$ cat src/rtl/collision_scan_engine.sv
// Time-multiplexed player-vs-obstacle collision checker: snapshots a frame on start, then tests one obstacle per clock.
// Optional build macro: COLLISION_STICKY_EN (collision flag latches until rst).
module collision_scan_engine #(
  parameter int N_OBJ   = 3,
  parameter int COORD_W = 10,
  parameter int PX_OFF  = 14,
  parameter int PY_OFF  = 0,
  parameter int P_W     = 8,
  parameter int P_H     = 20,
  parameter int OBJ_W   = 32,
  parameter int OBJ_H   = 15,
  localparam int IDX_W  = (N_OBJ > 1) ? $clog2(N_OBJ) : 1
) (
  input  logic                       clk,
  input  logic                       rst,
  input  logic                       start,
  input  logic [COORD_W-1:0]         player_x,
  input  logic [COORD_W-1:0]         player_y,
  input  logic [N_OBJ*COORD_W-1:0]   obj_x,
  input  logic [N_OBJ*COORD_W-1:0]   obj_y,
  input  logic [N_OBJ-1:0]           obj_valid,
  output logic                       busy,
  output logic                       done,
  output logic [N_OBJ-1:0]           hit_mask,
  output logic [IDX_W-1:0]           first_idx,
  output logic                       collision
);

  localparam int EXT_W = COORD_W + 2;

  typedef enum logic [0:0] {IDLE = 1'b0, SCAN = 1'b1} state_t;

  state_t                     state_r, state_s;
  logic                       capture_s, finish_s, last_s, obj_hit_s;
  logic [IDX_W-1:0]           idx_r;
  logic [COORD_W-1:0]         px_r, py_r, cur_ox_s, cur_oy_s;
  logic [N_OBJ*COORD_W-1:0]   ox_r, oy_r;
  logic [N_OBJ-1:0]           valid_r, work_mask_r, final_mask_s;
  logic                       busy_r, done_r, collision_r;
  logic [N_OBJ-1:0]           hit_mask_r;
  logic [IDX_W-1:0]           first_idx_r;

  // Sums are widened so boxes near the top of the coordinate range cannot wrap into a false result.
  function automatic logic box_hit(input logic [COORD_W-1:0] px, input logic [COORD_W-1:0] py,
                                   input logic [COORD_W-1:0] ox, input logic [COORD_W-1:0] oy);
    logic [EXT_W-1:0] p_l, p_r, p_t, p_b, o_l, o_r, o_t, o_b;
    p_l = EXT_W'(px) + EXT_W'(PX_OFF);
    p_r = p_l + EXT_W'(P_W);
    p_t = EXT_W'(py) + EXT_W'(PY_OFF);
    p_b = p_t + EXT_W'(P_H);
    o_l = EXT_W'(ox);
    o_r = o_l + EXT_W'(OBJ_W);
    o_t = EXT_W'(oy);
    o_b = o_t + EXT_W'(OBJ_H);
    box_hit = (o_r > p_l) && (o_l < p_r) && (o_b > p_t) && (o_t < p_b);
  endfunction

  function automatic logic [IDX_W-1:0] prio_enc(input logic [N_OBJ-1:0] m);
    prio_enc = '0;
    for (int i = N_OBJ - 1; i >= 0; i--) begin
      if (m[i]) prio_enc = IDX_W'(i);
    end
  endfunction

  // Test the shadow obstacle selected by idx and fold it into the running mask.
  always_comb begin
    cur_ox_s     = ox_r[idx_r*COORD_W +: COORD_W];
    cur_oy_s     = oy_r[idx_r*COORD_W +: COORD_W];
    obj_hit_s    = valid_r[idx_r] & box_hit(px_r, py_r, cur_ox_s, cur_oy_s);
    last_s       = (idx_r == IDX_W'(N_OBJ - 1));
    if (obj_hit_s) begin
      final_mask_s = work_mask_r | (N_OBJ'(1'b1) << idx_r);
    end else begin
      final_mask_s = work_mask_r;
    end
  end

  // FSM state register.
  always_ff @(posedge clk) begin
    if (rst) begin
      state_r <= IDLE;
    end else begin
      state_r <= state_s;
    end
  end

  // FSM next-state and control strobes.
  always_comb begin
    state_s   = state_r;
    capture_s = 1'b0;
    finish_s  = 1'b0;
    case (state_r)
      IDLE: begin
        if (start) begin
          state_s   = SCAN;
          capture_s = 1'b1;
        end else begin
          state_s = IDLE;
        end
      end
      SCAN: begin
        if (last_s) begin
          state_s  = IDLE;
          finish_s = 1'b1;
        end else begin
          state_s = SCAN;
        end
      end
      default: state_s = IDLE;
    endcase
  end

  // Snapshot, scan index, working mask and registered result outputs.
  always_ff @(posedge clk) begin
    if (rst) begin
      idx_r       <= '0;
      px_r        <= '0;
      py_r        <= '0;
      ox_r        <= '0;
      oy_r        <= '0;
      valid_r     <= '0;
      work_mask_r <= '0;
      busy_r      <= 1'b0;
      done_r      <= 1'b0;
      hit_mask_r  <= '0;
      first_idx_r <= '0;
      collision_r <= 1'b0;
    end else begin
      done_r <= finish_s;
      if (capture_s) begin
        px_r        <= player_x;
        py_r        <= player_y;
        ox_r        <= obj_x;
        oy_r        <= obj_y;
        valid_r     <= obj_valid;
        work_mask_r <= '0;
        idx_r       <= '0;
        busy_r      <= 1'b1;
      end else if (state_r == SCAN) begin
        work_mask_r <= final_mask_s;
        if (finish_s) begin
          idx_r       <= '0;
          busy_r      <= 1'b0;
          hit_mask_r  <= final_mask_s;
          first_idx_r <= prio_enc(final_mask_s);
`ifdef COLLISION_STICKY_EN
          collision_r <= collision_r | (|final_mask_s);
`else
          collision_r <= |final_mask_s;
`endif
        end else begin
          idx_r <= idx_r + IDX_W'(1);
        end
      end else begin
        busy_r <= 1'b0;
      end
    end
  end

  assign busy      = busy_r;
  assign done      = done_r;
  assign hit_mask  = hit_mask_r;
  assign first_idx = first_idx_r;
  assign collision = collision_r;

endmodule
$ cat config.mk
export PLATFORM = ihp-sg13g2
export DESIGN_NAME = collision_scan_engine
export DESIGN_NICKNAME = d
export VERILOG_FILES = /design/src/rtl/collision_scan_engine.sv
export SDC_FILE = /design/constraint.sdc
export NUM_CORES = 1
export LEC_CHECK = 0
export BUFFER_PORTS_ARGS = -buffer_cell sg13g2_buf_2
export CAP_MARGIN = 15
export CORE_ASPECT_RATIO = 0.5
export CORE_MARGIN = 25
export CORE_UTILIZATION = 53
export DETAILED_ROUTE_END_ITERATION = 10
export GPL_ROUTABILITY_DRIVEN = 1
export HOLD_SLACK_MARGIN = 0.12
export MAX_ROUTING_LAYER = Metal4
export PLACE_DENSITY = 0.86
export SETUP_SLACK_MARGIN = 0.5
export SYNTH_ARGS = -nofsm -noshare
export SYNTH_HDL_FRONTEND = slang
export SYNTH_SLANG_ARGS = --single-unit
$ cat constraint.sdc
create_clock -name clk -period 1.75 [get_ports clk]
set_clock_uncertainty 0.05 [all_clocks]
set_input_delay 0.35 -clock clk [delete_from_list [all_inputs] [get_ports clk]]
set_output_delay 0.35 -clock clk [all_outputs]
set_load 0.02 [all_outputs]
# --- Yosys cells after proc, flatten, opt, wreduce, memory -nomap -nowiden ---
# Index checks and enable logic that the tools add are counted.
classes:
  n_addsub: 6
  mul: 1
  magnitude_cmp: 5
  n_eq_ne: 2
  shifts: 3
  muxes: 16
  bitwise_logic: 4
  reduce_logical: 6
op_table:
  columns: ["operator", "n"]
  rows:
  - ["$shiftx A30 B7 Y10", 2]
  - ["$add A10 B4 Y11 const B", 2]
  - ["$add A11 B4 Y12 const B", 1]
  - ["$lt A10 B12 Y1", 1]
  - ["$add A10 B5 Y11 const B", 1]
  - ["$add A10 B6 Y11 const B", 1]
  - ["$gt A11 B10 Y1", 1]
  - ["$gt A11 B11 Y1", 1]
  - ["$lt A10 B11 Y1", 1]
  - ["$mux W1", 9]
  - ["$mux W2", 4]
  - ["$mul A2 B3 Y5 const B", 1]
  - ["$logic_and A1 B1 Y1", 3]
  - ["$lt A2 B3 Y1 const B", 1]
  - ["$mux W3", 1]
  - ["$ne A3 B1 Y1 const B", 1]
  - ["$or A3 B3 Y3", 1]
  - ["$reduce_and A3 Y1", 1]
  - ["$reduce_or A3 Y1", 1]
  - ["$shl A1 B2 Y3 const A", 1]
  - ["$add A2 B1 Y2 const B", 1]
  - ["$bmux W1 S2", 1]
  - ["$eq A2 B2 Y1 const B", 1]
  - ["$not A1 Y1", 2]
  - ["other kinds (3)", 3]
word_totals:
  reg_bits: 97
  out_inout_bits: 8
  word_cells: 56

# --- Depth between registers and ports, before layout ---
# Gate-level depths: netlist of run 1.
depth:
  ltp_word: 12
  mapped_depth: 16
  mapped_depth_nobuf: 10

# --- Worst setup path before layout of run 1 ---
# OpenSTA, ideal clock, no wires.
synth_timing:
  path_type: "reg2reg"
  start: "reg idx_r[1]"
  end: "reg first_idx_r[1] (netlist: first_idx[1])"
  setup_time_ps: 138
  arrival_ps: 1738
  slack_ps: -176
  path_stages_with_launch: 15
  path_buffers: 4
  path_cell_list: "dfrbpq_1 buf_16 buf_16 mux2_1 mux2_1 buf_8 nand2_1 a221oi_1 nor4_1 and4_1 a21o_1 nand4_1 or4_1 buf_4 a221oi_1"
synth_via:
  elab_chain_cells: 12
  word_cells_on_any_way: 25
  classes_between: "add/sub (2); mul (1); order compare (4); eq/ne (1); shift (3); mux (8); bitwise (2); reduce/logical (4)"
synth_lines:
  columns: ["element", "line_no", "source"]
  rows:
  - ["from (decl)", "35", "logic [IDX_W-1:0] idx_r;"]
  - ["from (signal assigned)", "152", "idx_r <= idx_r + IDX_W'(1);"]
  - ["$mul A2 B3 Y5", "67, 68", null]
  - ["$shiftx A30 B7 Y10", "67", "cur_ox_s = ox_r[idx_r*COORD_W +: COORD_W];"]
  - ["$add A10 B6 Y11", "52", "o_r = o_l + EXT_W'(OBJ_W);"]
  - ["$gt A11 B11 Y1", "55", "box_hit = (o_r > p_l) && (o_l < p_r) && (o_b > p_t) && (o_t < p_b);"]
  - ["$logic_and A1 B1 Y1 (3 in series)", "55", null]
  - ["$and A1 B1 Y1", "69", "obj_hit_s = valid_r[idx_r] & box_hit(px_r, py_r, cur_ox_s, cur_oy_s);"]
  - ["$mux W3", "71", "if (obj_hit_s) begin"]
  - ["$mux W2 (3 in series)", "61", "if (m[i]) prio_enc = IDX_W'(i);"]
  - ["to (signal assigned)", "145", "first_idx_r <= prio_enc(final_mask_s);"]
  - ["to (decl)", "41", "logic [IDX_W-1:0] first_idx_r;"]
# Several ways; a longest one is shown, not always the timed one. The select of a mux whose other input is x is not followed.
# A chain may end at the register's enable or synchronous reset.

# --- Final worst setup path of run 1 ---
layout_timing:
  start: "reg idx_r[1]"
  end: "reg work_mask_r[2]"
layout_via:
  elab_chain_cells: 9
  word_cells_on_any_way: 18
  classes_between: "add/sub (2); mul (1); order compare (4); shift (3); mux (3); bitwise (2); reduce/logical (3)"
layout_lines:
  columns: ["element", "line_no", "source"]
  rows:
  - ["$mul A2 B3 Y5", "67, 68", null]
  - ["$shiftx A30 B7 Y10", "67", null]
  - ["$add A10 B6 Y11", "52", null]
  - ["$gt A11 B11 Y1", "55", null]
  - ["$logic_and A1 B1 Y1 (3 in series)", "55", null]
  - ["$and A1 B1 Y1", "69", null]
  - ["$mux W3 *", "71", null]
  - ["to (signal assigned)", "140", "work_mask_r <= final_mask_s;"]
  - ["to (decl)", "38", "logic [N_OBJ-1:0] valid_r, work_mask_r, final_mask_s;"]
# Every way passes the cells marked *; elsewhere a longest branch is shown, timed or not. The select of a mux whose other input is x is not followed.

==> results.sh, run 1 <==
export IMPL_wl_per_cell_um=24.4
export IMPL_grt_max_degree=17
export IMPL_ir_worst_vdd_v=0.00634
export IMPL_critPathLaunchType="register"
export IMPL_crit_arrival_ns=2.43
export IMPL_crit_required_ns=1.86
export IMPL_drv_cap=0
export IMPL_path_class="register to register"
export IMPL_worst_hold_path_type="input port to register"
export IMPL_routabilityCongestion=0.623
export IMPL_die_x_um=258
export IMPL_clock_fmax_mhz=431
export IMPL_cts_hold_buffers=0
export IMPL_worst_path_dominant_cell_family="simple AND/OR/NAND/NOR gates"
export IMPL_finish_net_count=1276
export IMPL_setup_viol=6
export IMPL_leakage_nw=483
export IMPL_dpl_cell_area_sq_mm=0.0140
export IMPL_htree_num_levels=4
export IMPL_critPathSlowestCell="or4_1"
export IMPL_routed_wirelength_um=29300
export IMPL_yosys_warnings=1
export IMPL_n_tap_cell=0
export IMPL_cts_root_buf="buf_8"
export IMPL_area_growth_pct=32.3
export IMPL_synth_area_sq_mm=0.0115
export IMPL_dr_wl_metal3_um=11300
export IMPL_path_clk_slew_ns=0.03
export IMPL_grt_pass1_vias=6798
export IMPL_track_usage_pct=13.2
export IMPL_start_util_pct=54.2
export IMPL_portBuffers=93
export IMPL_end_kind="register"
export IMPL_core_sq_mm=0.0212
export IMPL_drv_slew=0
export IMPL_grt_pass1_wl_um=44700
export IMPL_diodes=0
export IMPL_tritoncts="done"
export IMPL_yosysTopAreaCellShare_pct=41.4
export IMPL_whs_ns=0.172
export IMPL_ys_ff_latch=97
export IMPL_firstDrtPassIters=5
export IMPL_dieArea_sq_mm=0.0398
export IMPL_stdcell_area_sq_mm=0.0152
export IMPL_drv_fanout=1
export IMPL_yosysSeqAreaShare_pct=41.4
export IMPL_cts_sinks=97
export IMPL_critPathBufInv=6
export IMPL_period_share_pct=132
export IMPL_crit_top_cell="buf_1"
export IMPL_antenna_found_initial=0
export IMPL_cts_max_path_buffers=2
export IMPL_synth_area_leader_cell="dfrbpq_1"
export IMPL_layout_drive_gt1_share_pct=14.2
export IMPL_rows=27
export IMPL_avgSynthCellArea_sq_um=14.3
export IMPL_viasPerCell=5.94
export IMPL_cp_max_fo=7
export IMPL_ys_flop_type="dfrbpq_1"
export IMPL_violations="fanout limit, setup timing"
export IMPL_worst_pin_slew_ns=0.286
export IMPL_synthCells=801
export IMPL_final_common_cell="buf_1"
export IMPL_final_util_pct=71.7
export IMPL_dp_final_hpwl_um=21900
export IMPL_slowest_delay_ns=0.30
export IMPL_wl_metal2_um=15400
export IMPL_relSlewSlack_pct=88.6
export IMPL_hold_violations=0
export IMPL_vias=7149
export IMPL_cts_buffers=17
export IMPL_wl_metal4_um=2530
export IMPL_final_cell_mix="212 x buf_1, 208 x nand2_1, 120 x buf_2, 112 x a21oi_1, 97 x tiehi"
export IMPL_insertion_delay_ns=0.30
export IMPL_crit_path_cell_trace="buf_8, nor2b_2, buf_1, buf_1, buf_2, a22oi_1, inv_1, nand3b_1, nand2_1, o21ai_1, a221oi_1, nand4_1, or4_1, buf_1, o21ai_1"
export IMPL_drc=0
export IMPL_finalCriticalPeriod_ns=2.32
export IMPL_drtIter0Drc=671
export IMPL_overflow=0
export IMPL_synth_distinct_cells=37
export IMPL_ios=94
export IMPL_synth_area_top_cells="dfrbpq_1 41%, nand2_1 13%, a21oi_1 8.9%"
export IMPL_outcome="finished with violations"
export IMPL_postRouteAntennaNets=0
export IMPL_powerDensity_mw_per_mm2=403
export IMPL_rsz0062_at_grt="true"
export IMPL_die_h_um=154
export IMPL_layout_setup_ws_ns=-0.568
==> power by group <==
group          switching, mW  total (mW)  internal, mW
clock                  0.712        2.11          1.39
sequential            0.0489        3.18          3.13
combinational          0.456       0.821         0.364
==> synthesized netlist by cell type (2+ instances only) <==
library cell	n
nor4_2	4
and4_1	2
nand4_1	6
or4_1	2
and3_1	5
mux2_1	31
nor2b_1	20
a22oi_1	27
buf_2	16
buf_16	3
nand2_1	209
nand3_1	14
nor2_1	29
or3_1	3
and2_1	8
xnor2_1	13
a21o_1	14
buf_4	3
inv_1	28
mux2_2	2
nand3b_1	5
a221oi_1	21
buf_1	43
dfrbpq_1	97
nor3_1	9
nand2b_1	11
xor2_1	3
a21oi_1	112
buf_8	5
or2_1	8
o21ai_1	42
==> cell type report <==
class / count / area [sq um]
Clock buffer: 17 / 749
Clock inverter: 15 / 81.6
Fill cell: 916 / 5990
Inverter: 29 / 160
Multi-Input combinational cell: 604 / 5830
Sequential cell: 97 / 4760
Tie cell: 97 / 704
Timing Repair Buffer: 344 / 2890
==> registers in the layout, summed over array words and instances (netlist names), 2 cells and up <==
signal and flops:
py_r 10, oy_r 30, valid_r 3, hit_mask 3
ox_r 30, first_idx 2, idx_r 2, work_mask_r 3
px_r 10
==> layer usage <==
layer	track usage [%]	vias up	part of all wire, %
Metal1	-	3515	-
Metal2	25.5	3205	53
Metal3	13.4	429	39
Metal4	0.693	0	8.6
Metal5	-	-	0
==> through the flow <==
step	instances	total power [mW]	worst slack (ns)	setup TNS (ns)
after floorplan	897	3.66	-0.155	-0.756
after global placement	1148	3.91	-0.392	-2.19
after detailed placement	1148	3.95	-0.505	-2.83
after CTS	1191	6.09	-0.445	-2.36
after global routing	1203	6.30	-0.675	-3.87
final	1203	6.11	-0.568	-3.23
==> tightest hold or removal path, stage by stage <==
cell and delay, ns:
buf_2 0.06, nand2_1 0.03, a21oi_1 0.04
==> kinds of logic (layout without fill, tap and decap cells) <==
group / after synthesis / count (layout) / synth area share (%)
AOI/OAI and AO/OA: 217 / 217 / 19.1
muxes: 33 / 33 / 5.25
DFF: 97 / 97 / 41.4
buffers and inverters: 99 / 405 / 7.97
xor gates and xnor gates: 16 / 16 / 2.02
other: 1 / 97 / 0.0633
and+or+nand+nor: 338 / 338 / 24.2
==> worst paths after layout <==
kind / depth (start not counted) / from / end / slack (ns)
max reg2reg: 15 / idx_r[1]$_SDFFE_PP0P_ / work_mask_r[2]$_SDFFE_PP0P_ / -0.57
max: 15 / idx_r[1]$_SDFFE_PP0P_ / work_mask_r[2]$_SDFFE_PP0P_ / -0.57
min: 3 / player_x[5] / px_r[5]$_SDFFE_PP0P_ / 0.17
min reg2reg: 2 / hit_mask[1]$_SDFFE_PP0P_ / hit_mask[1]$_SDFFE_PP0P_ / 0.25
==> timing repair <==
action                                  CTS  global route
gates resized for setup                  16            13
endpoints found under the setup margin   28            31
hold endpoints to repair                  0             0
setup buffers                            11            12
pin swaps                                12             9
Note: power is estimated with default switching activity, not from simulation.
==> run 2: changes to the inputs <==
==> config.mk (replaced) <==
export PLATFORM = ihp-sg13g2
export DESIGN_NAME = collision_scan_engine
export DESIGN_NICKNAME = d
export VERILOG_FILES = /design/src/rtl/collision_scan_engine.sv
export SDC_FILE = /design/constraint.sdc
export NUM_CORES = 1
export LEC_CHECK = 0
export CAP_MARGIN = 15
export CORE_ASPECT_RATIO = 0.5
export CORE_MARGIN = 25
export CORE_UTILIZATION = 54
export DETAILED_ROUTE_END_ITERATION = 10
export DONT_BUFFER_PORTS = 1
export GPL_ROUTABILITY_DRIVEN = 1
export HOLD_SLACK_MARGIN = 0.12
export PLACE_DENSITY = 0.82
export SETUP_SLACK_MARGIN = 0.5
export SKIP_LAST_GASP = 1
export SYNTH_ARGS = -nofsm -noshare
export SYNTH_HDL_FRONTEND = slang
export SYNTH_SLANG_ARGS = --single-unit
==> results.sh, run 2 (synthesis results as in run 1) <==
export IMPL_finalCriticalPeriod_ns=2.40
export IMPL_finalPower_mw=6.18
export IMPL_core_sq_mm=0.0202
export IMPL_ios=94
export IMPL_r2r_slack_ns=-0.65
export IMPL_worst_pin_slew_ns=0.280
export IMPL_rows=26
export IMPL_final_common_cell="nand2_1"
export IMPL_viasPerCell=6.31
export IMPL_area_growth_pct=33.2
export IMPL_diodes=0
export IMPL_cts_max_path_buffers=2
export IMPL_swShare_pct=20.5
export IMPL_seq_power_share_pct=51.6
export IMPL_n_tap_cell=0
export IMPL_die_h_um=153
export IMPL_power_switching_mw=1.27
export IMPL_ir_worst_vdd_v=0.0100
export IMPL_hold_end="oy_r[29]$_SDFFE_PP0P_"
export IMPL_slowest_delay_ns=0.26
export IMPL_p_comb_share_pct=13.6
export IMPL_leakage_nw=425
export IMPL_firstDrtPassIters=5
export IMPL_drv_slew=0
export IMPL_relSlewSlack_pct=88.8
export IMPL_clock_power_share_pct=34.8
export IMPL_cts_root_buf="buf_8"
export IMPL_grt_pass1_wl_um=43400
export IMPL_vias=7300
export IMPL_drc=0
export IMPL_crit_required_ns=1.87
export IMPL_cts_sinks=97
export IMPL_holdPathStages=1
export IMPL_period_share_pct=137
export IMPL_crit_path_cell_trace="buf_8, buf_8, buf_1, mux2_1, mux2_1, a21oi_1, nor2_1, nor4_1, and4_1, a21o_1, nand4_1, or4_1, buf_8, a221oi_1"
export IMPL_die_x_um=256
export IMPL_final_util_pct=75.7
export IMPL_rsz0062_at_grt="true"
export IMPL_layout_setup_ws_ns=-0.645
export IMPL_postRouteAntennaNets=0
export IMPL_final_cell_mix="209 x nand2_1, 187 x buf_1, 111 x a21oi_1, 97 x tiehi, 95 x dfrbpq_1"
export IMPL_tritoncts="done"
export IMPL_post_place_ws_ns=-0.404
export IMPL_start_util_pct=56.8
export IMPL_layout_drive_gt1_share_pct=6.83
export IMPL_crit_arrival_ns=2.51
export IMPL_layout_cells_non_filler=1156
export IMPL_track_usage_pct=9.43
export IMPL_cts_buffers=17
export IMPL_portBuffers=0
export IMPL_reg_top3="ox_r x30, oy_r x30"
export IMPL_timing_rr_start="idx_r[1]$_SDFFE_PP0P_"
export IMPL_grt_max_degree=92
export IMPL_rr_worst_depth=14
export IMPL_dp_cells=1036
export IMPL_path_clk_slew_ns=0.03
export IMPL_setup_viol=6
export IMPL_hold_violations=0
export IMPL_drv_cap=0
export IMPL_outcome="finished with violations"
export IMPL_p_int_mw=4.91
export IMPL_whs_ns=0.0679
export IMPL_clock_fmax_mhz=417
export IMPL_dp_final_hpwl_um=20600
export IMPL_hp_start="rst"
export IMPL_routed_wirelength_um=31700
export IMPL_routabilityCongestion=0.542
export IMPL_violations="fanout limit, setup timing"
export IMPL_path_class="register to register"
export IMPL_overflow=0
export IMPL_insertion_delay_ns=0.31
export IMPL_wl_per_cell_um=27.4
export IMPL_critPathSlowestCell="nor4_1"
export IMPL_antenna_found_initial=0
export IMPL_cp_max_fo=7
export IMPL_drtIter0Drc=887
export IMPL_crit_start="idx_r[1]$_SDFFE_PP0P_"
export IMPL_critPathLaunchType="register"
export IMPL_r2r_end="hit_mask[2]$_SDFFE_PP0P_"
export IMPL_dieArea_sq_mm=0.0392
export IMPL_crit_top_cell="buf_8"
export IMPL_end_kind="register"
export IMPL_finish_net_count=1229
export IMPL_drv_fanout=2
export IMPL_htree_num_levels=4
export IMPL_grt_pass1_vias=6476
export IMPL_worst_hold_path_type="input port to register"
export IMPL_powerDensity_mw_per_mm2=404
run 2: cell types whose count changed in the layout (fill, tap and decap cells not counted), moves of 2 or more:
cell / before / now
nor3_1: 9 / 7
buf_8: 11 / 8
buf_4: 2 / 5
dlygate4sd3_1: 0 / 70
buf_2: 120 / 28
buf_1: 212 / 187
nor3_2: 1 / 3
run 2: power groups by stage:
stage	Combinational (mW)	Sequential, mW	Clock (mW)
finish	0.841	3.19	2.15
global route	0.905	3.19	2.26
CTS	0.721	3.18	2.16
detailed placement	0.645	3.21	0
global placement	0.619	3.21	0
floorplan	0.475	3.19	0
run 2: cell type report:
class | instances | area [sq um]
multi-input cells | 604 | 5840
fillers | 829 | 4910
flip-flops and latches | 97 | 4760
repair buffers | 297 | 2990
clock buffers | 17 | 749
tie cells | 97 | 704
inverters | 29 | 160
clock inverters | 15 | 81.6
run 2: worst max path at each step:
stage | cells past startpoint | end | slack (ns)
6_report | 14 | hit_mask[2]$_SDFFE_PP0P_ | -0.65
5_1_grt | 14 | hit_mask[2]$_SDFFE_PP0P_ | -0.77
4_1_cts | 14 | hit_mask[2]$_SDFFE_PP0P_ | -0.40
3_5_place_dp | 14 | work_mask_r[1]$_SDFFE_PP0P_ | -0.40
3_3_place_gp | 13 | first_idx[1]$_SDFFE_PP0P_ | -0.34
2_1_floorplan | 14 | first_idx[1]$_SDFFE_PP0P_ | -0.15
run 2: worst max-delay path, delay by kind of cell (launching register included):
| kind | cells | cell delay [ns] |
|---|---|---|
| and+or+nand+nor | 5 | 0.89 |
| buffers and inverters | 4 | 0.37 |
| muxes | 2 | 0.36 |
| AOI/OAI and AO/OA | 3 | 0.36 |
| DFF | 1 | 0.23 |
run 2: through the flow:
| stage | instance area [sq um] | setup TNS, ns |
|---|---|---|
| after floorplan | 12200 | -0.756 |
| after global placement | 13100 | -1.99 |
| after detailed placement | 13100 | -2.38 |
| after CTS | 14700 | -2.38 |
| after global routing | 15300 | -4.41 |
| final | 15300 | -3.75 |
run 2: routing by layer:
metal   wire, um  part of all wire (%)  global-route usage (%)
Metal5       179                  0.57                       0
Metal4      3850                    12                   0.420
Metal3     12100                    38                    13.7
Metal2     15600                    49                    24.8
run 2: timing repair:
action	in CTS	in global routing
endpoints found under the hold margin	89	36
hold buffers	41	29
resized for setup	5	17
endpoints found under the setup margin	6	66
setup buffers	9	9
pin swaps	9	6
